--- config.mk ---
export PLATFORM = asap7
export DESIGN_NAME = mem_arbiter_flat
export DESIGN_NICKNAME = d
export VERILOG_FILES = /design/src/rtl/mem_arbiter_if.sv /design/src/rtl/mem_arbiter.sv /design/src/flat_wrapper.sv
export SDC_FILE = /design/constraint.sdc
export NUM_CORES = 1
export LEC_CHECK = 0
export BUFFER_PORTS_ARGS = -buffer_cell BUFx2_ASAP7_75t_R
export CAP_MARGIN = 30
export CORE_UTILIZATION = 29
export CORNER = TC
export DETAILED_ROUTE_END_ITERATION = 8
export GPL_ROUTABILITY_DRIVEN = 1
export PLACE_DENSITY = 0.79
export SKIP_CTS_REPAIR_TIMING = 1
export SLEW_MARGIN = 25
export SYNTH_ARGS = -nofsm -noshare
export SYNTH_HDL_FRONTEND = slang
export SYNTH_SLANG_ARGS = --single-unit
--- constraint.sdc ---
# times in ps, capacitances in fF
create_clock -name clk -period 235 [get_ports clk]
set_input_delay 11.75 -clock clk [delete_from_list [all_inputs] [get_ports clk]]
set_output_delay 11.75 -clock clk [all_outputs]
set_load 10 [all_outputs]
--- src/rtl/mem_arbiter_if.sv ---
// Requester, memory and performance signals shared between mem_arbiter and its environment.
interface mem_arbiter_if #(
  parameter int ADDR_W = 32
);
  logic              if_req;
  logic [ADDR_W-1:0] if_addr;
  logic [31:0]       if_rdata;
  logic              if_valid;
  logic              d_req;
  logic              d_we;
  logic [ADDR_W-1:0] d_addr;
  logic [31:0]       d_wdata;
  logic [3:0]        d_be;
  logic [31:0]       d_rdata;
  logic              d_valid;
  logic              mem_en;
  logic              mem_we;
  logic [ADDR_W-1:0] mem_addr;
  logic [31:0]       mem_wdata;
  logic [3:0]        mem_be;
  logic [31:0]       mem_rdata;
  logic              f_stall;
  logic              d_stall;
  logic [31:0]       perf_istall;
  logic [31:0]       perf_conflict;

  modport slave (
    input  if_req, if_addr, d_req, d_we, d_addr, d_wdata, d_be, mem_rdata,
    output if_rdata, if_valid, d_rdata, d_valid,
    output mem_en, mem_we, mem_addr, mem_wdata, mem_be,
    output f_stall, d_stall, perf_istall, perf_conflict
  );

  modport master (
    output if_req, if_addr, d_req, d_we, d_addr, d_wdata, d_be, mem_rdata,
    input  if_rdata, if_valid, d_rdata, d_valid,
    input  mem_en, mem_we, mem_addr, mem_wdata, mem_be,
    input  f_stall, d_stall, perf_istall, perf_conflict
  );
endinterface

--- src/rtl/mem_arbiter.sv ---
// Fetch/data arbiter for one single-port memory; data wins ties; optional counters under MEM_ARBITER_PERF_EN.
// Latency: issue in the request cycle when idle, completion pulse MEM_LAT cycles after issue.
// Backpressure: requesters hold req and see f_stall/d_stall until their completion cycle.
module mem_arbiter #(
  parameter int MEM_LAT = 2,
  parameter int ADDR_W  = 32
) (
  input logic         clk,
  input logic         reset,
  mem_arbiter_if.slave bus
);

  typedef enum logic [1:0] {IDLE, BUSY_I, BUSY_D} state_t;

  localparam logic [3:0] LAT = 4'(MEM_LAT);

  state_t            state, state_nxt;
  logic [3:0]        cnt, cnt_nxt;
  logic              d_we_q, d_we_nxt;
  logic              issue_i, issue_d;
  logic [ADDR_W-1:0] addr_mux;

  always_ff @(posedge clk or posedge reset) begin
    if (reset) begin
      state  <= IDLE;
      cnt    <= 4'd0;
      d_we_q <= 1'b0;
    end else begin
      state  <= state_nxt;
      cnt    <= cnt_nxt;
      d_we_q <= d_we_nxt;
    end
  end

  // The completing port is never re-granted in its own completion cycle.
  always_comb begin
    state_nxt    = state;
    cnt_nxt      = cnt;
    d_we_nxt     = d_we_q;
    issue_i      = 1'b0;
    issue_d      = 1'b0;
    bus.if_valid = 1'b0;
    bus.if_rdata = 32'd0;
    bus.d_valid  = 1'b0;
    bus.d_rdata  = 32'd0;
    if (!reset) begin
      case (state)
        IDLE: begin
          if (bus.d_req)       issue_d = 1'b1;
          else if (bus.if_req) issue_i = 1'b1;
        end
        BUSY_I: begin
          cnt_nxt = 4'(cnt + 4'd1);
          if (cnt == LAT) begin
            bus.if_valid = 1'b1;
            bus.if_rdata = bus.mem_rdata;
            state_nxt    = IDLE;
            cnt_nxt      = 4'd0;
            if (bus.d_req) issue_d = 1'b1;
          end
        end
        BUSY_D: begin
          cnt_nxt = 4'(cnt + 4'd1);
          if (cnt == LAT) begin
            bus.d_valid = 1'b1;
            bus.d_rdata = d_we_q ? 32'd0 : bus.mem_rdata;
            state_nxt   = IDLE;
            cnt_nxt     = 4'd0;
            if (bus.if_req) issue_i = 1'b1;
          end
        end
        default: state_nxt = IDLE;
      endcase
      if (issue_d) begin
        state_nxt = BUSY_D;
        cnt_nxt   = 4'd1;
        d_we_nxt  = bus.d_we;
      end
      if (issue_i) begin
        state_nxt = BUSY_I;
        cnt_nxt   = 4'd1;
      end
    end
  end

  always_comb begin
    addr_mux      = issue_d ? bus.d_addr : (issue_i ? bus.if_addr : '0);
    bus.mem_addr  = addr_mux;
    bus.mem_en    = issue_i | issue_d;
    bus.mem_we    = issue_d & bus.d_we;
    bus.mem_wdata = issue_d ? bus.d_wdata : 32'd0;
    bus.mem_be    = issue_d ? bus.d_be : 4'd0;
    bus.f_stall   = ~reset & bus.if_req & ~bus.if_valid;
    bus.d_stall   = ~reset & bus.d_req & ~bus.d_valid;
  end

`ifdef MEM_ARBITER_PERF_EN
  logic [31:0] istall_q, conflict_q;
  logic        fetch_owner;

  assign fetch_owner = issue_i | ((state == BUSY_I) & ~bus.if_valid);

  always_ff @(posedge clk or posedge reset) begin
    if (reset) begin
      istall_q   <= 32'd0;
      conflict_q <= 32'd0;
    end else begin
      if (bus.f_stall) istall_q <= istall_q + 32'd1;
      if (bus.if_req & bus.d_req & ~fetch_owner) conflict_q <= conflict_q + 32'd1;
    end
  end

  assign bus.perf_istall   = istall_q;
  assign bus.perf_conflict = conflict_q;
`else
  assign bus.perf_istall   = 32'd0;
  assign bus.perf_conflict = 32'd0;
`endif

endmodule

--- src/flat_wrapper.sv ---
// flat-port wrapper written by rule: the top's interface ports become plain ports
module mem_arbiter_flat 
#(
  parameter int MEM_LAT = 2,
  parameter int ADDR_W  = 32
)
  (clk, reset, bus_if_req, bus_if_addr, bus_d_req, bus_d_we, bus_d_addr, bus_d_wdata, bus_d_be, bus_mem_rdata, bus_if_rdata, bus_if_valid, bus_d_rdata, bus_d_valid, bus_mem_en, bus_mem_we, bus_mem_addr, bus_mem_wdata, bus_mem_be, bus_f_stall, bus_d_stall, bus_perf_istall, bus_perf_conflict);
  mem_arbiter_if #(.ADDR_W(ADDR_W)) bus_i ();
  input logic clk;
  input logic reset;
  input wire logic [$bits(bus_i.if_req)-1:0] bus_if_req;
  input wire logic [$bits(bus_i.if_addr)-1:0] bus_if_addr;
  input wire logic [$bits(bus_i.d_req)-1:0] bus_d_req;
  input wire logic [$bits(bus_i.d_we)-1:0] bus_d_we;
  input wire logic [$bits(bus_i.d_addr)-1:0] bus_d_addr;
  input wire logic [$bits(bus_i.d_wdata)-1:0] bus_d_wdata;
  input wire logic [$bits(bus_i.d_be)-1:0] bus_d_be;
  input wire logic [$bits(bus_i.mem_rdata)-1:0] bus_mem_rdata;
  output wire logic [$bits(bus_i.if_rdata)-1:0] bus_if_rdata;
  output wire logic [$bits(bus_i.if_valid)-1:0] bus_if_valid;
  output wire logic [$bits(bus_i.d_rdata)-1:0] bus_d_rdata;
  output wire logic [$bits(bus_i.d_valid)-1:0] bus_d_valid;
  output wire logic [$bits(bus_i.mem_en)-1:0] bus_mem_en;
  output wire logic [$bits(bus_i.mem_we)-1:0] bus_mem_we;
  output wire logic [$bits(bus_i.mem_addr)-1:0] bus_mem_addr;
  output wire logic [$bits(bus_i.mem_wdata)-1:0] bus_mem_wdata;
  output wire logic [$bits(bus_i.mem_be)-1:0] bus_mem_be;
  output wire logic [$bits(bus_i.f_stall)-1:0] bus_f_stall;
  output wire logic [$bits(bus_i.d_stall)-1:0] bus_d_stall;
  output wire logic [$bits(bus_i.perf_istall)-1:0] bus_perf_istall;
  output wire logic [$bits(bus_i.perf_conflict)-1:0] bus_perf_conflict;
  assign bus_i.if_req = bus_if_req;
  assign bus_i.if_addr = bus_if_addr;
  assign bus_i.d_req = bus_d_req;
  assign bus_i.d_we = bus_d_we;
  assign bus_i.d_addr = bus_d_addr;
  assign bus_i.d_wdata = bus_d_wdata;
  assign bus_i.d_be = bus_d_be;
  assign bus_i.mem_rdata = bus_mem_rdata;
  assign bus_if_rdata = bus_i.if_rdata;
  assign bus_if_valid = bus_i.if_valid;
  assign bus_d_rdata = bus_i.d_rdata;
  assign bus_d_valid = bus_i.d_valid;
  assign bus_mem_en = bus_i.mem_en;
  assign bus_mem_we = bus_i.mem_we;
  assign bus_mem_addr = bus_i.mem_addr;
  assign bus_mem_wdata = bus_i.mem_wdata;
  assign bus_mem_be = bus_i.mem_be;
  assign bus_f_stall = bus_i.f_stall;
  assign bus_d_stall = bus_i.d_stall;
  assign bus_perf_istall = bus_i.perf_istall;
  assign bus_perf_conflict = bus_i.perf_conflict;
  mem_arbiter #(.MEM_LAT(MEM_LAT), .ADDR_W(ADDR_W)) u_core (.clk(clk), .reset(reset), .bus(bus_i));
endmodule
--- asap7_excerpts/config.mk ---
# From asap7/config.mk (excerpt)
# A value set with ?= is a default, which the design's own settings replace.
export DONT_USE_CELLS          = *x1p*_ASAP7* *xp*_ASAP7*
export DONT_USE_CELLS          += SDF* ICG*
export PLACE_DENSITY ?= 0.60
export MIN_ROUTING_LAYER       ?= M2
export MIN_CLK_ROUTING_LAYER   ?= M4
export MAX_ROUTING_LAYER       ?= M7
--- asap7_excerpts/tech.lef ---
# From asap7/lef/asap7_tech_1x_201209.lef (excerpt)
LAYER M2
  TYPE ROUTING ;
  DIRECTION HORIZONTAL ;
  WIDTH 0.018 ;
  PITCH 0.045 0.036 ;
END M2
LAYER M3
  TYPE ROUTING ;
  DIRECTION VERTICAL ;
  PITCH 0.036 ;
  WIDTH 0.018 ;
END M3
LAYER M4
  TYPE ROUTING ;
  DIRECTION HORIZONTAL ;
  PITCH 0.048 ;
  WIDTH 0.024 ;
END M4
LAYER M5
  TYPE ROUTING ;
  DIRECTION VERTICAL ;
  PITCH 0.048 ;
  WIDTH 0.024 ;
END M5
LAYER M6
  TYPE ROUTING ;
  DIRECTION HORIZONTAL ;
  PITCH 0.064 ;
  WIDTH 0.032 ;
END M6
LAYER M7
  TYPE ROUTING ;
  DIRECTION VERTICAL ;
  PITCH 0.064 ;
  WIDTH 0.032 ;
  TYPE ROUTING ;
  DIRECTION VERTICAL ;
END M7
# From asap7/lef/asap7sc7p5t_28_R_1x_220121a.lef (excerpt)
SITE asap7sc7p5t
  CLASS CORE ;
  SIZE 0.054 BY 0.270 ;
END asap7sc7p5t
--- asap7_excerpts/setRC.tcl ---
# From asap7/setRC.tcl (excerpt)
# Resistance in kohm and capacitance in fF, per um of wire. Final timing uses extracted values instead.
set_layer_rc -layer M2 -resistance 4.62311E-02 -capacitance 1.84542E-01
set_layer_rc -layer M3 -resistance 3.63251E-02 -capacitance 1.53955E-01
set_layer_rc -layer M4 -resistance 2.03083E-02 -capacitance 1.89434E-01
set_layer_rc -layer M5 -resistance 1.93005E-02 -capacitance 1.71593E-01
set_layer_rc -layer M6 -resistance 1.18619E-02 -capacitance 1.76146E-01
set_layer_rc -layer M7 -resistance 1.25311E-02 -capacitance 1.47030E-01
set_wire_rc -signal -resistance 3.23151E-02 -capacitance 1.73323E-01
set_wire_rc -clock -resistance 5.13971E-02 -capacitance 1.44549E-01
--- asap7_excerpts/cells.lib ---
/* An excerpt, not the whole library; the values are those that the flow read. It holds, for a
   selection of cell families, the type with the most total area after synthesis (run 1). Some cells
   of the worst setup path after layout (run 1) are included. Delay tables are given for some arcs
   of that path, cut to the rows and columns near its slews and loads. All files have the units and
   conditions of the first. Other cells, attributes and tables are omitted. */
/* asap7/lib/NLDM/asap7sc7p5t_AO_RVT_TT_nldm_211120.lib.gz */
library (asap7sc7p5t_AO_RVT_TT_nldm_211120) {
  delay_model : table_lookup;
  capacitive_load_unit (1,ff);
  leakage_power_unit : "1pW";
  time_unit : "1ps";
  voltage_unit : "1V";
  input_threshold_pct_fall : 50;
  input_threshold_pct_rise : 50;
  nom_temperature : 25;
  nom_voltage : 0.7;
  output_threshold_pct_fall : 50;
  output_threshold_pct_rise : 50;
  slew_lower_threshold_pct_fall : 10;
  slew_lower_threshold_pct_rise : 10;
  slew_upper_threshold_pct_fall : 90;
  slew_upper_threshold_pct_rise : 90;
  operating_conditions (PVT_0P7V_25C) {
    process : 1;
    temperature : 25;
    voltage : 0.7;
  }
  cell (AO22x2_ASAP7_75t_R) {
    area : 0.1458;
    leakage_power () {
      value : 189.949;
    }
    pin (Y) {
      direction : output;
      function : "(A1 * A2) + (B1 * B2)";
    }
    pin (A1) {
      direction : input;
      capacitance : 0.510194;
    }
    pin (A2) {
      direction : input;
      capacitance : 0.558678;
    }
    pin (B1) {
      direction : input;
      capacitance : 0.546109;
    }
    pin (B2) {
      direction : input;
      capacitance : 0.584891;
    }
  }
}
/* asap7/lib/NLDM/asap7sc7p5t_INVBUF_RVT_TT_nldm_220122.lib.gz */
library (asap7sc7p5t_INVBUF_RVT_TT_nldm_211120) {
  lu_table_template (delay_template_7x7_x1) {
    variable_1 : input_net_transition;
    variable_2 : total_output_net_capacitance;
  }
  cell (BUFx2_ASAP7_75t_R) {
    area : 0.0729;
    leakage_power () {
      value : 136.426;
    }
    pin (Y) {
      direction : output;
      function : "A";
    }
    pin (A) {
      direction : input;
      capacitance : 0.534279;
    }
  }
  cell (BUFx3_ASAP7_75t_R) {
    area : 0.08748;
    pin (Y) {
      direction : output;
      function : "A";
      timing () {
        related_pin : "A";
        timing_sense : positive_unate;
        timing_type : combinational;
        cell_rise (delay_template_7x7_x1) {
          index_1 ("5, 10, 20, 40");
          index_2 ("2.88, 5.76, 11.52");
          values ( \
            "17.743, 21.9643, 29.8402", \
            "19.5031, 23.7218, 31.6066", \
            "22.7706, 26.961, 34.7612", \
            "28.069, 32.3295, 40.228" \
          );
        }
      }
    }
    pin (A) {
      direction : input;
      capacitance : 0.62959;
    }
  }
  cell (INVx3_ASAP7_75t_R) {
    area : 0.0729;
    pin (Y) {
      direction : output;
      function : "!A";
      timing () {
        related_pin : "A";
        timing_sense : negative_unate;
        timing_type : combinational;
        cell_rise (delay_template_7x7_x1) {
          index_1 ("10, 20, 40");
          index_2 ("1.44, 2.88");
          values ( \
            "7.34111, 9.49277", \
            "9.74644, 12.6132", \
            "12.9711, 17.0825" \
          );
        }
      }
    }
    pin (A) {
      direction : input;
      capacitance : 1.76686;
    }
  }
}
/* asap7/lib/NLDM/asap7sc7p5t_SEQ_RVT_TT_nldm_220123.lib */
library (asap7sc7p5t_SEQ_RVT_TT_nldm_220123) {
  lu_table_template (delay_template_7x7) {
    variable_1 : input_net_transition;
    variable_2 : total_output_net_capacitance;
  }
  cell (DFFASRHQNx1_ASAP7_75t_R) {
    area : 0.37908;
    leakage_power () {
      value : 288.555;
    }
    pin (QN) {
      direction : output;
      function : "IQN";
      timing () {
        related_pin : "CLK";
        timing_sense : non_unate;
        timing_type : rising_edge;
        cell_fall (delay_template_7x7) {
          index_1 ("10, 20, 40");
          index_2 ("1.44, 2.88");
          values ( \
            "59.8579, 68.9454", \
            "63.2169, 72.3062", \
            "68.8819, 77.9739" \
          );
        }
      }
    }
    pin (CLK) {
      direction : input;
      capacitance : 0.462899;
    }
    pin (D) {
      direction : input;
      capacitance : 0.561679;
    }
    pin (RESETN) {
      direction : input;
      capacitance : 0.73979;
    }
    pin (SETN) {
      direction : input;
      capacitance : 1.07945;
    }
    ff (IQN,IQNN) {
      clear : "!SETN";
      clocked_on : "CLK";
      next_state : "!D";
      preset : "!RESETN";
    }
  }
}
/* asap7/lib/NLDM/asap7sc7p5t_SIMPLE_RVT_TT_nldm_211120.lib.gz */
library (asap7sc7p5t_SIMPLE_RVT_TT_nldm_211120) {
  lu_table_template (delay_template_7x7_x1) {
    variable_1 : input_net_transition;
    variable_2 : total_output_net_capacitance;
  }
  cell (AND2x2_ASAP7_75t_R) {
    area : 0.08748;
    leakage_power () {
      value : 149.786;
    }
    pin (Y) {
      direction : output;
      function : "(A * B)";
    }
    pin (A) {
      direction : input;
      capacitance : 0.483326;
    }
    pin (B) {
      direction : input;
      capacitance : 0.526322;
    }
  }
  cell (AND4x2_ASAP7_75t_R) {
    area : 0.11664;
    pin (Y) {
      direction : output;
      function : "(A * B * C * D)";
      timing () {
        related_pin : "A";
        timing_sense : positive_unate;
        timing_type : combinational;
        cell_rise (delay_template_7x7_x1) {
          index_1 ("5, 10, 20");
          index_2 ("1.44, 2.88, 5.76");
          values ( \
            "32.781, 37.4793, 45.1791", \
            "33.7858, 38.5448, 46.2172", \
            "36.3414, 41.0881, 48.7521" \
          );
        }
      }
      timing () {
        related_pin : "C";
        timing_sense : positive_unate;
        timing_type : combinational;
        cell_rise (delay_template_7x7_x1) {
          index_1 ("20, 40");
          index_2 ("2.88, 5.76, 11.52");
          values ( \
            "43.0265, 50.7215, 63.7453", \
            "46.535, 54.1687, 67.2168" \
          );
        }
      }
    }
    pin (A) {
      direction : input;
      capacitance : 0.594102;
    }
    pin (B) {
      direction : input;
      capacitance : 0.551155;
    }
    pin (C) {
      direction : input;
      capacitance : 0.548683;
    }
    pin (D) {
      direction : input;
      capacitance : 0.565816;
    }
  }
  cell (OR5x1_ASAP7_75t_R) {
    area : 0.11664;
    leakage_power () {
      value : 76.8221;
    }
    pin (Y) {
      direction : output;
      function : "(A) + (B) + (C) + (D) + (E)";
    }
    pin (A) {
      direction : input;
      capacitance : 0.516661;
    }
    pin (B) {
      direction : input;
      capacitance : 0.469667;
    }
    pin (C) {
      direction : input;
      capacitance : 0.468006;
    }
    pin (D) {
      direction : input;
      capacitance : 0.468636;
    }
    pin (E) {
      direction : input;
      capacitance : 0.505944;
    }
  }
}
# --- After elaboration in Yosys (flattened, before gate mapping) ---
# Cells that the tools add are included.
classes:
  n_reduce_logical: 6
  bitwise: 9
  n_addsub: 1
  muxes: 35
  eq_ne: 5
ops:
  columns: ["cell", "count"]
  rows:
  - ["$mux W32", 10]
  - ["$mux W4", 5]
  - ["$mux W1", 14]
  - ["$mux W2", 3]
  - ["$and A1 B1 Y1", 5]
  - ["$add A4 B1 Y4 const B", 1]
  - ["$eq A4 B2 Y1 const B", 1]
  - ["$ne A4 B1 Y1 const B", 1]
  - ["$pmux W1 S2", 2]
  - ["$pmux W2 S2", 1]
  - ["$reduce_and A2 Y1", 2]
  - ["$ne A3 B1 Y1 const B", 1]
  - ["$not A1 Y1", 3]
  - ["$reduce_and A3 Y1", 1]
  - ["$reduce_bool A3 Y1", 1]
  - ["$eq A2 B1 Y1 const B", 1]
  - ["$eq A2 B2 Y1 const B", 1]
  - ["$logic_not A2 Y1", 1]
  - ["$reduce_or A2 Y1", 1]
  - ["$or A1 B1 Y1", 1]
totals:
  input_bits: 137
  reg_bits: 7
  wordCells: 59

# --- Longest topological paths before layout ---
# Gate-level depths: netlist (run 1).
depth:
  ltp_word: 7
  mapped_depth: 6

# --- Least setup slack after synthesis (run 1) ---
# No wires, ideal clock.
synth_timing:
  path_type: "register -> output"
  startpoint: "reg u_core.cnt[1]"
  endpoint: "out bus_f_stall"
  path_stages_with_launch: 6
  arrival_ps: 267.0
  slack_ps: -43.8
  path_cell_list: "DFFASRHQNx1 > INVx3 > AND4x2 > AND4x2 > BUFx6f > NOR3x1"
synth_between:
  elab_chain_len: 6
synth_lines:
  columns: ["item", "line_no", "text"]
  rows:
  - ["start, declared", "mem_arbiter.sv:18", "logic [3:0] cnt, cnt_nxt;"]
  - ["start signal, assigned", "mem_arbiter.sv:30", "cnt <= cnt_nxt;"]
  - ["$eq A4 B2 Y1", "mem_arbiter.sv:54", "if (cnt == LAT) begin"]
  - ["$mux W1", "mem_arbiter.sv:54", null]
  - ["$mux W1", "mem_arbiter.sv:47", "case (state)"]
  - ["$mux W1", "mem_arbiter.sv:46", "if (!reset) begin"]
  - ["via bus_if_valid", "flat_wrapper.sv:20", "output wire logic [$bits(bus_i.if_valid)-1:0] bus_if_valid;"]
  - ["$not A1 Y1", "mem_arbiter.sv:93", "bus.f_stall = ~reset & bus.if_req & ~bus.if_valid;"]
  - ["$and A1 B1 Y1", "mem_arbiter.sv:93", null]
  - ["end, declared", "flat_wrapper.sv:28", "output wire logic [$bits(bus_i.f_stall)-1:0] bus_f_stall;"]
# The timed path passes the listed nets, and every way through them passes these cells.

# --- Worst setup path after layout (run 1) ---
layout_timing:
  startpoint: "reg u_core.cnt[1]"
  endpoint: "out bus_if_rdata[19]"
layout_between:
  elab_chain_len: 4
layout_lines:
  columns: ["item", "line_no", "text"]
  rows:
  - ["$eq A4 B2 Y1", "mem_arbiter.sv:54", null]
  - ["$mux W32", "mem_arbiter.sv:54", null]
  - ["$mux W32", "mem_arbiter.sv:47", null]
  - ["$mux W32", "mem_arbiter.sv:46", null]
  - ["end, declared", "flat_wrapper.sv:19", "output wire logic [$bits(bus_i.if_rdata)-1:0] bus_if_rdata;"]
# Every way passes these cells.

# --- Use of the excerpt's cells after synthesis (run 1) ---
synth_cells_by_type:
  columns: ["lib_cell", "count", "total_area_um2"]
  rows:
  - ["AND2x2", 106, 9.273]
  - ["BUFx2", 68, 4.957]
  - ["AO22x2", 31, 4.520]
  - ["DFFASRHQNx1", 7, 2.654]
  - ["BUFx3", 10, 0.875]
  - ["OR5x1", 4, 0.467]
  - ["AND4x2", 2, 0.233]
  - ["INVx3", 2, 0.146]
  - ["types not in the excerpt (27)", 51, 5.424]
  - ["total", 281, 28.548]

# --- Worst setup path after layout (run 1), arc by arc ---
# Extracted parasitics: loads include the wires, and delays are computed at the effective capacitance, not at the whole load.
layout_launch:
  path_type: "register -> output"
  launch_clk_at_ps: 36.9
layout_arcs:
  columns: ["lib_cell", "arc", "edge_in_out", "input_wire_delay_ps", "input_slew_ps", "fanout", "load_fF", "arc_delay_ps", "out_arrival_ps"]
  rows:
  - ["DFFASRHQNx1", "CLK -> QN", "rise -> fall", 0.0, 14.7, 2, 2.53, 68.2, 105.1]
  - ["INVx3", "A -> Y", "fall -> rise", 0.2, 36.2, 2, 1.49, 12.4, 117.7]
  - ["AND4x2", "A -> Y", "rise -> rise", 0.1, 13.7, 4, 3.33, 40.6, 158.4]
  - ["AND4x2", "C -> Y", "rise -> rise", 0.3, 25.7, 5, 6.26, 52.6, 211.2]
  - ["BUFx3", "A -> Y", "rise -> rise", 0.5, 38.7, 7, 8.31, 35.2, 247.0]
  - ["AND2x4", "A -> Y", "rise -> rise", 0.6, 29.7, 1, 1.09, 22.1, 269.7]
  - ["BUFx3", "A -> Y", "rise -> rise", 0.2, 8.1, 1, 10.24, 28.6, 298.5]
layout_path_end:
  arrival_ps: 299.5
  required_ps: 223.2
  slack_ps: -76.2

==> metrics.txt, run 1 <==
unrepaired setup endpoints after global routing=yes; proportion of power drawn by flip-flops and latches=0.101; Layout area overhead=150%; share of layout cells above drive strength 1=0.807; input/output buffers=274; pwr/cell area=10100 nW/um^2; largest net degree at the start of global routing=37; worst r2r dst=u_core.cnt[3]$_DFFE_PP0P_; r2r startpoint=u_core.state[1]$_DFFE_PP0P_; combinational group share of total power=0.857; CP max stage cell=DFFASRHQNx1; Synth Area per Inst=0.102 sq um; CTS tree=done; Synth Warn #=1; Sw Ratio=0.528; Seq cells post-synth=7; fin crit period=311 ps; crit-path cells=INVx3, AND4x2, AND4x2, BUFx3, AND2x4, BUFx3; core box area=between 90 and 100 sq um; Post-route DRC=0; Detailed Route Iter0 Violations=71; Post-DRT Antenna Nets=0; Final TNS setup=-9200 ps; Critical Path Fanout Max=7; Tcrit/Tclk final=1.32; root buf cell=BUFx2; via count=3869; GRT Util Overall=0.0952; post-detail-place hpwl=1120 microns; Std-Cell Rows=36; Antenna Cells=0; path type of the worst setup path=reg2out; cells after synthesis=281; Slew Limit Headroom=0.851; WP data required=around 220 ps; # IOs=339; max-cap violations=0; vias per cell=5.87; vias in the first global route=3693; number of CTS-inserted buffers=3; final WL=1570 microns; fin. max-slew vios=0; Setup Skew=2.62 ps; Final Hold Vio Count=0; maximum clock frequency=3210 MHz; Sw Pwr=0.000381 W; FF-to-FF setup slack=-27 ps; die width=11.9 microns; Die Area=between 100 and 150 sq um; failing checks=negative setup slack; global-route wire length before repair=between 1500 and 2000 microns; slowest stage delay, CP=68 ps; GPL Wtd Cong=0.601; grt ovf=0; Clock Tree Buf Depth=2; Clock power frac=0.043; WP data arrival=299 ps; Layout Utilization=0.743; First-pass DRT Iterations=3; top_reg_cell synth=DFFASRHQNx1; R2R depth=5; starting density of the core=0.297; P_int=0.000340 W; status=complete, but fails checks; CTS sink cnt=7; die height=11.9 microns; WL/cell=2.38 microns; Worst Hold Class=in2async; commonest non-fill, non-tap cells in the layout=142 x BUFx2, 96 x AND2x4, 72 x BUFx3, 64 x TIELOx1, 52 x BUFx12f; H-tree Lvls=1; final setup vio count=143; Place WS=-37.7 ps; CP Launch Point=u_core.cnt[1]$_DFFE_PP0P_; Distinct cells, synth=35; Leak=123 nW; worst skew pair latency=around 38 ps; Synth Cell Area=28.5 sq um; peak supply drop=4490 uV; post-synthesis sequential area ratio=0.0930; Async SR Flop Fraction=1.00; Worst Slack Setup Final=-76.2 ps; Setup crit end=bus_if_rdata[19]; commonest non-fill, non-tap cell in the layout=BUFx2; clk slew on worst S/H paths=16 ps; fin nets=725; Setup crit end kind=output port; crit start category=flip-flop; worst-margin pin slew=47.5 ps
-- metal layers --
| layer | global-route usage | part of all wire | routed length (microns) |
|---|---|---|---|
| M2 | 0.186 | 0.31 | 481 |
| M3 | 0.175 | 0.45 | 704 |
| M4 | 0.0636 | 0.15 | 231 |
| M5 | 0.0461 | 0.097 | 153 |
| M6 | 0 | 0 | 0 |
| M7 | 0 | 0 | 0 |
-- logic make-up (layout without fill, tap and decap cells) --
group | after synthesis | count (layout) | share of synthesized area
DFF | 7 | 7 | 0.0930
xor gates and xnor gates | 2 | 2 | 0.0112
other | 2 | 71 | 0.00306
buffers and inverters | 94 | 331 | 0.246
and+or+nand+nor | 130 | 130 | 0.420
AOI/OAI and AO/OA | 46 | 46 | 0.227
-- sequential cells by signal, indices dropped and copies added (netlist names) --
name,flops
u_core.cnt,4
u_core.d_we_q,1
u_core.state,2
-- cells in the mapped netlist (2+ instances only) --
master,instances,area [sq um]
BUFx4f,3,0.350
BUFx6f,2,0.292
AND4x2,2,0.233
OR5x1,4,0.467
NOR3x1,2,0.321
INVx1,9,0.394
BUFx3,10,0.875
OR3x1,4,0.350
OA21x2,3,0.306
NAND2x1,3,0.262
OR4x1,3,0.306
AO22x2,31,4.52
BUFx2,68,4.96
INVx3,2,0.146
DFFASRHQNx1,7,2.65
AND3x1,2,0.175
AO21x1,3,0.262
AND2x2,106,9.27
-- metrics by stage --
stage               area (sq um)  std cells  total power [W]  hold WS [ps]
floorplan                   37.4        350         0.000489         -1.76
global placement            56.0        642         0.000617          19.5
detailed placement          56.0        642         0.000620          19.5
CTS                         56.3        646         0.000651         -23.2
global route                71.4        659         0.000741          15.5
finish                      71.4        659         0.000721          14.6
-- worst min-delay path by stage --
stage                             endpoint  slack, ps
4_1_cts        u_core.state[1]$_DFFE_PP0P_        -23
6_report       u_core.state[1]$_DFFE_PP0P_         15
5_1_grt        u_core.state[1]$_DFFE_PP0P_         15
2_1_floorplan    u_core.cnt[0]$_DFFE_PP0P_         -2
3_3_place_gp   u_core.state[1]$_DFFE_PP0P_         19
3_5_place_dp   u_core.state[1]$_DFFE_PP0P_         19
-- area by class of cell --
class	instances	area, sq um
Sequential cell	7	2.65
Tie cell	71	3.11
Fill cell	351	24.7
Inverter	11	0.554
Multi-Input combinational cell	178	24.7
Timing Repair Buffer	316	38.0
Tap cell	72	2.10
Clock buffer	4	0.292
-- worst max-delay path, delay by kind of cell (launching register included) --
kind | cells | cell delay (ps)
buf+inv | 3 | 76
flops | 1 | 68
simple gates | 3 | 115
-- power groups by stage --
stage,logic (W),registers [W],clock network [W]
6_report,0.000617,0.0000725,0.0000307
5_1_grt,0.000635,0.0000732,0.0000321
4_1_cts,0.000548,0.0000727,0.0000305
3_5_place_dp,0.000546,0.0000734,0
3_3_place_gp,0.000543,0.0000735,0
2_1_floorplan,0.000409,0.0000797,0
Power figures use the tool's default switching activity.
==> run 2: changes to the inputs <==
- ABC_AREA: unset -> 1
- CORE_MARGIN: unset -> 1.5
- PLACE_DENSITY: 0.79 -> 0.76
==> metrics.txt, run 2 <==
fin. max-slew vios=0 (unchanged); number of CTS-inserted buffers=3 (unchanged); Die Area=167 sq um (+18%); Final Hold Vio Count=0 (unchanged); die height=12.9 microns (+8.5%); vias per cell=5.54 (-5.6%); Final TNS setup=-9621 ps (-421 ps); WP data required=223 ps (about the same); Antenna Cells=0 (unchanged); proportion of power drawn by flip-flops and latches=0.079 (-0.022); placed inst area=52.8 sq um (-5.7%); fin nets=725 (unchanged); final WL=1540 microns (-2.2%); path type of the worst setup path=reg2out; Layout area overhead=120%; clk slew on worst S/H paths=17 ps (about the same); Clock power frac=0.037 (-0.006); commonest non-fill, non-tap cell in the layout=BUFx2; R2R depth=10 (+5); GPL Wtd Cong=0.675 (+12%); max-cap violations=0 (unchanged); Worst Slack Setup Final=-88.7 ps (-12.5 ps); H-tree Lvls=1 (unchanged); largest net degree at the start of global routing=50 (+35%); GRT Util Overall=0.0951 (about the same); via count=3654 (-5.6%); WL/cell=2.33 microns (-2.2%); Setup Skew=2.55 ps (-0.0730 ps); starting density of the core=0.298 (+0.000448); post-synthesis sequential area ratio=0.0928 (-0.000142); unrepaired setup endpoints after global routing=yes; input/output buffers=274 (unchanged); combinational group share of total power=0.884 (+0.027); Async SR Flop Fraction=1.00 (unchanged); CTS tree=done; root buf cell=BUFx2; Slew Limit Headroom=0.808 (-0.0434); Sw Ratio=0.569 (+0.0410); Synth Cell Area=28.6 sq um (+0.15%); Critical Path Fanout Max=49 (+42); Hold Worst Slack=12.4 ps (-2.15 ps); count leader, synth=BUFx2; r2r startpoint=u_core.cnt[1]$_DFFE_PP0P_; status=complete, but fails checks; Post-DRT Antenna Nets=0 (unchanged); pwr/cell area=13400 nW/um^2 (+32%); top_reg_cell synth=DFFASRHQNx1; worst-margin pin slew=61.4 ps (+13.9 ps); maximum clock frequency=3090 MHz (-3.9%); First-pass DRT Iterations=4 (+1); share of layout cells above drive strength 1=0.796 (-0.0119); worst skew pair latency=38 ps (about the same); Layout Utilization=0.656 (-0.0873); # IOs=339 (unchanged); Synth area leaders=AND2x2 22%, BUFx2 19%, AO22x2 16%; fin crit period=324 ps (+12.5 ps); cells after synthesis=285 (+1.4%); Clock Tree Buf Depth=2 (unchanged); Setup crit end kind=output port; final instance area=63.0 sq um (-12%); final setup vio count=143 (unchanged); Seq cells post-synth=7 (unchanged); Synth Warn #=1 (unchanged); Biggest register=u_core.cnt; top cell type by total area after synthesis=AND2x2; Distinct cells, synth=26 (-26%); Sw Pwr=0.000479 W (+26%); number of flip-flops in the largest register=4 (unchanged); CTS sink cnt=7 (unchanged); grt ovf=0 (unchanged); vias in the first global route=3724 (+0.84%); Tcrit/Tclk final=1.38 (+0.0530); top cells by count, synth=73 x BUFx2, 72 x AND2x2, 33 x AND3x1; global-route wire length before repair=2020 microns (+15%); post-detail-place hpwl=1310 microns (+17%); Worst Hold Class=in2async; Std-Cell Rows=36 (unchanged); CP Launch Point=u_core.cnt[1]$_DFFE_PP0P_; biggest registers after layout=u_core.cnt (4), u_core.state (2), u_core.d_we_q (1); die width=12.9 microns (+8.5%); Leak=91.8 nW (-25%); Post-route DRC=0 (unchanged); crit start category=flip-flop; FF-to-FF setup slack=-59 ps (-32 ps); Synth Area per Inst=0.100 sq um (-1.3%); WP data arrival=312 ps (+12 ps); failing checks=negative setup slack; top cell type's share of synthesized area=0.220 (-0.105); peak supply drop=5610 uV (+25%); P_int=0.000362 W (+6.6%); worst r2r dst=u_core.d_we_q$_DFFE_PP0P_; Detailed Route Iter0 Violations=19 (-73%); core box area=96.1 sq um (unchanged); commonest non-fill, non-tap cells in the layout=156 x BUFx2, 71 x BUFx3, 64 x TIELOx1, 39 x AND2x2, 39 x BUFx6f
## run 2: cell types whose count changed after synthesis, sizes merged, moves of 4 or more
cell and delta:
NAND2 +7, OAI21 +7, OR5 -4, AND3 +31, AND2 -34, NOR2 +10, OR3 -4
## run 2: per-layer routing
metal | wire (microns) | vias up | GRT usage
M7 | 0 | - | 0
M6 | 0 | 0 | 0
M5 | 119 | 0 | 0.0441
M4 | 350 | 137 | 0.104
M3 | 626 | 418 | 0.163
M2 | 440 | 1688 | 0.165
M1 | - | 1411 | -
## run 2: cell families after synthesis
| group | after synthesis | share of synthesized area |
|---|---|---|
| xor+xnor | 2 | 0.0112 |
| compound gates | 50 | 0.232 |
| simple gates | 129 | 0.413 |
| flops | 7 | 0.0928 |
| other cells | 2 | 0.00306 |
| buf+inv | 95 | 0.248 |
## run 2: power groups by stage
stage	Clock, W	Combinational, W	Sequential, W
floorplan	0	0.000501	0.0000714
detailed placement	0	0.000658	0.0000687
CTS	0.0000313	0.000659	0.0000677
finish	0.0000311	0.000743	0.0000665
global route	0.0000334	0.000766	0.0000677
global placement	0	0.000653	0.0000680
## run 2: area by class of cell
class                      instances  area (sq um)
tie                               71          3.11
timing repair buffer             313          33.1
sequential                         7          2.65
fill                             436          33.1
clock buffer                       4         0.292
inverter                          11         0.583
multi-input combinational        181          21.2
tap                               72          2.10
## run 2: critical path: stages (launching register included)
cell	delay, ps
DFFASRHQNx1	70
INVx4	13
NAND2x2	17
NOR2x2	18
OAI21x1	22
NOR2x2	20
BUFx24	32
AND2x2	34
BUFx3	29
## run 2: metrics by stage
stage / std cells / power, W / setup WS, ps
after floorplan: 354 / 0.000573 / -41.7
after global placement: 647 / 0.000721 / -42.4
after detailed placement: 647 / 0.000726 / -46.7
after CTS: 651 / 0.000758 / -90.6
after global routing: 659 / 0.000867 / -91.8
final: 659 / 0.000841 / -88.7
## run 2: worst max path at each step
stage | endpoint | cells after the start | slack (ps)
final | bus_mem_wdata[4] | 8 | -89
after global routing | bus_mem_wdata[25] | 8 | -92
after CTS | bus_if_rdata[12] | 8 | -91
after detailed placement | bus_if_rdata[12] | 8 | -47
after global placement | bus_if_rdata[15] | 8 | -42
after floorplan | u_core.cnt[1]$_DFFE_PP0P_ | 7 | -42
==> run 3: changes to the inputs <==
- CORE_UTILIZATION: 29 -> 32
- PLACE_DENSITY: 0.76 -> 0.8
- clock period: 235 -> 325 ps (I/O delays scaled with it)
==> metrics.txt, run 3 (same netlist as run 2, synthesis figures left out) <==
status=complete, but fails checks; failing checks=negative setup slack; largest net degree at the start of global routing=56 (+12%); GRT Util Overall=0.100 (+0.00525); unrepaired setup endpoints after global routing=yes; crit start category=flip-flop; Layout area overhead=89.4%; peak supply drop=3800 uV (-32%); First-pass DRT Iterations=3 (-1); Critical Path Fanout Max=27 (-45%); Setup crit end kind=output port; R2R depth=9 (-1); Final Hold Vio Count=0 (unchanged); commonest non-fill, non-tap cell in the layout=BUFx2; Std-Cell Rows=34 (-5.6%); Post-route DRC=0 (unchanged); vias in the first global route=3480 (-6.6%); die height=12.5 microns (-3.7%); maximum clock frequency=2920 MHz; H-tree Lvls=1 (unchanged); number of flip-flops in the largest register=4 (unchanged); WL/cell=2.37 microns (+1.7%); Worst Slack Setup Final=-18.0 ps (+70.7 ps); Detailed Route Iter0 Violations=67 (+48); worst r2r dst=u_core.cnt[1]$_DFFE_PP0P_; placed cell count=618 (-4.5%); clk slew on worst S/H paths=16 ps (about the same); vias per cell=5.76 (+4.0%); worst skew pair latency=38 ps (about the same); fin nets=706 (-2.6%); input/output buffers=274 (unchanged); commonest non-fill, non-tap cells in the layout=182 x BUFx2, 68 x AND2x2, 68 x BUFx3, 64 x TIELOx1, 39 x BUFx6f; Die Area=155 sq um (-7.2%); number of CTS-inserted buffers=3 (unchanged); post-detail-place hpwl=1300 microns (-0.95%); core box area=86.3 sq um (-10%); pwr/cell area=10400 nW/um^2 (-22%); global-route wire length before repair=1950 microns (-3.3%); multi-input logic area=19.0 sq um (-10%); root buf cell=BUFx2; CTS sink cnt=7 (unchanged); FF-to-FF setup slack=37 ps (+96 ps); # IOs=339 (unchanged); Tcrit/Tclk final=1.06; r2r startpoint=u_core.cnt[1]$_DFFE_PP0P_; grt ovf=0 (unchanged); Post-DRT Antenna Nets=0 (unchanged); Leak=67.7 nW (-26%); Layout Cells excl Fill=636 (-3.5%); Antenna Cells=0 (unchanged); Worst Hold Class=in2async; biggest registers after layout=u_core.cnt (4), u_core.state (2), u_core.d_we_q (1); worst-margin pin slew=108 ps (+46.7 ps); Slew Limit Headroom=0.662 (-0.146); GPL Wtd Cong=0.653 (-3.3%); CP Launch Point=u_core.cnt[1]$_DFFE_PP0P_; via count=3666 (+0.33%); starting density of the core=0.331 (+0.0338); CTS tree=done; fin. max-slew vios=0 (unchanged); fill count=409 (-6.2%); final WL=1510 microns (-1.8%); Setup Skew=2.21 ps (-0.341 ps); max-cap violations=0 (unchanged); WP data required=309 ps (+86 ps); path type of the worst setup path=reg2out; Layout Utilization=0.628 (-0.0276); die width=12.5 microns (-3.7%); fin crit period=343 ps; Place WS=9.98 ps (+56.7 ps); WP data arrival=327 ps (+15 ps); sequential cell area=2.65 sq um (unchanged); Setup crit end=bus_mem_addr[16]; final setup vio count=60 (-58%); share of layout cells above drive strength 1=0.734 (-0.0614); Biggest register=u_core.cnt; Clock Tree Buf Depth=2 (unchanged)
[run 3: cell count changes in the layout (fill, tap and decap cells not counted), sizes merged]
cell / previous run / this run
BUF: 317 / 298
[run 3: how the worst min path moves through the flow]
| stage | end |
|---|---|
| 6_report | u_core.d_we_q$_DFFE_PP0P_ |
| 5_1_grt | u_core.state[0]$_DFFE_PP0P_ |
| 4_1_cts | u_core.d_we_q$_DFFE_PP0P_ |
| 3_5_place_dp | u_core.d_we_q$_DFFE_PP0P_ |
| 3_3_place_gp | u_core.d_we_q$_DFFE_PP0P_ |
| 2_1_floorplan | u_core.d_we_q$_DFFE_PP0P_ |
[run 3: where the power goes]
| group | switching, W | internal (W) |
|---|---|---|
| sequential | 0.0000113 | 0.0000383 |
| combinational | 0.000316 | 0.000176 |
| clock | 0.00000955 | 0.0000124 |
[run 3: worst max-delay path, stage by stage (launching register included)]
cell         delay [ps]
DFFASRHQNx1          75
INVx4                13
NAND2x2              20
NOR2x2               21
OAI21x1              31
NOR2x2               28
BUFx10               36
AO22x2               30
BUFx3                29
[run 3: cell type report]
type | instances | area share
clock buffers | 4 | 0.00538
inverters | 11 | 0.0102
multi-input cells | 181 | 0.352
flip-flops and latches | 7 | 0.0490
well taps | 68 | 0.0366
tie cells | 71 | 0.0573
repair buffers | 294 | 0.490
[run 3: through the flow]
step           total power (W)  hold slack, ps  cell area [sq um]  setup TNS [ps]
6_report              0.000564           0.845               54.2            -645
5_1_grt               0.000579            1.20               54.2           -1232
4_1_cts               0.000496          -0.259               48.0           -1932
3_5_place_dp          0.000473            44.0               47.7               0
3_3_place_gp          0.000470            42.5               47.7               0
2_1_floorplan         0.000410            26.2               31.6               0
[run 3: metal layers]
layer	wire length, microns	track usage	vias to the layer above
M4	349	0.0993	158
M3	545	0.156	447
M7	0	0	-
M1	-	-	1373
M2	440	0.191	1686
M6	0	0	0
M5	172	0.0588	2
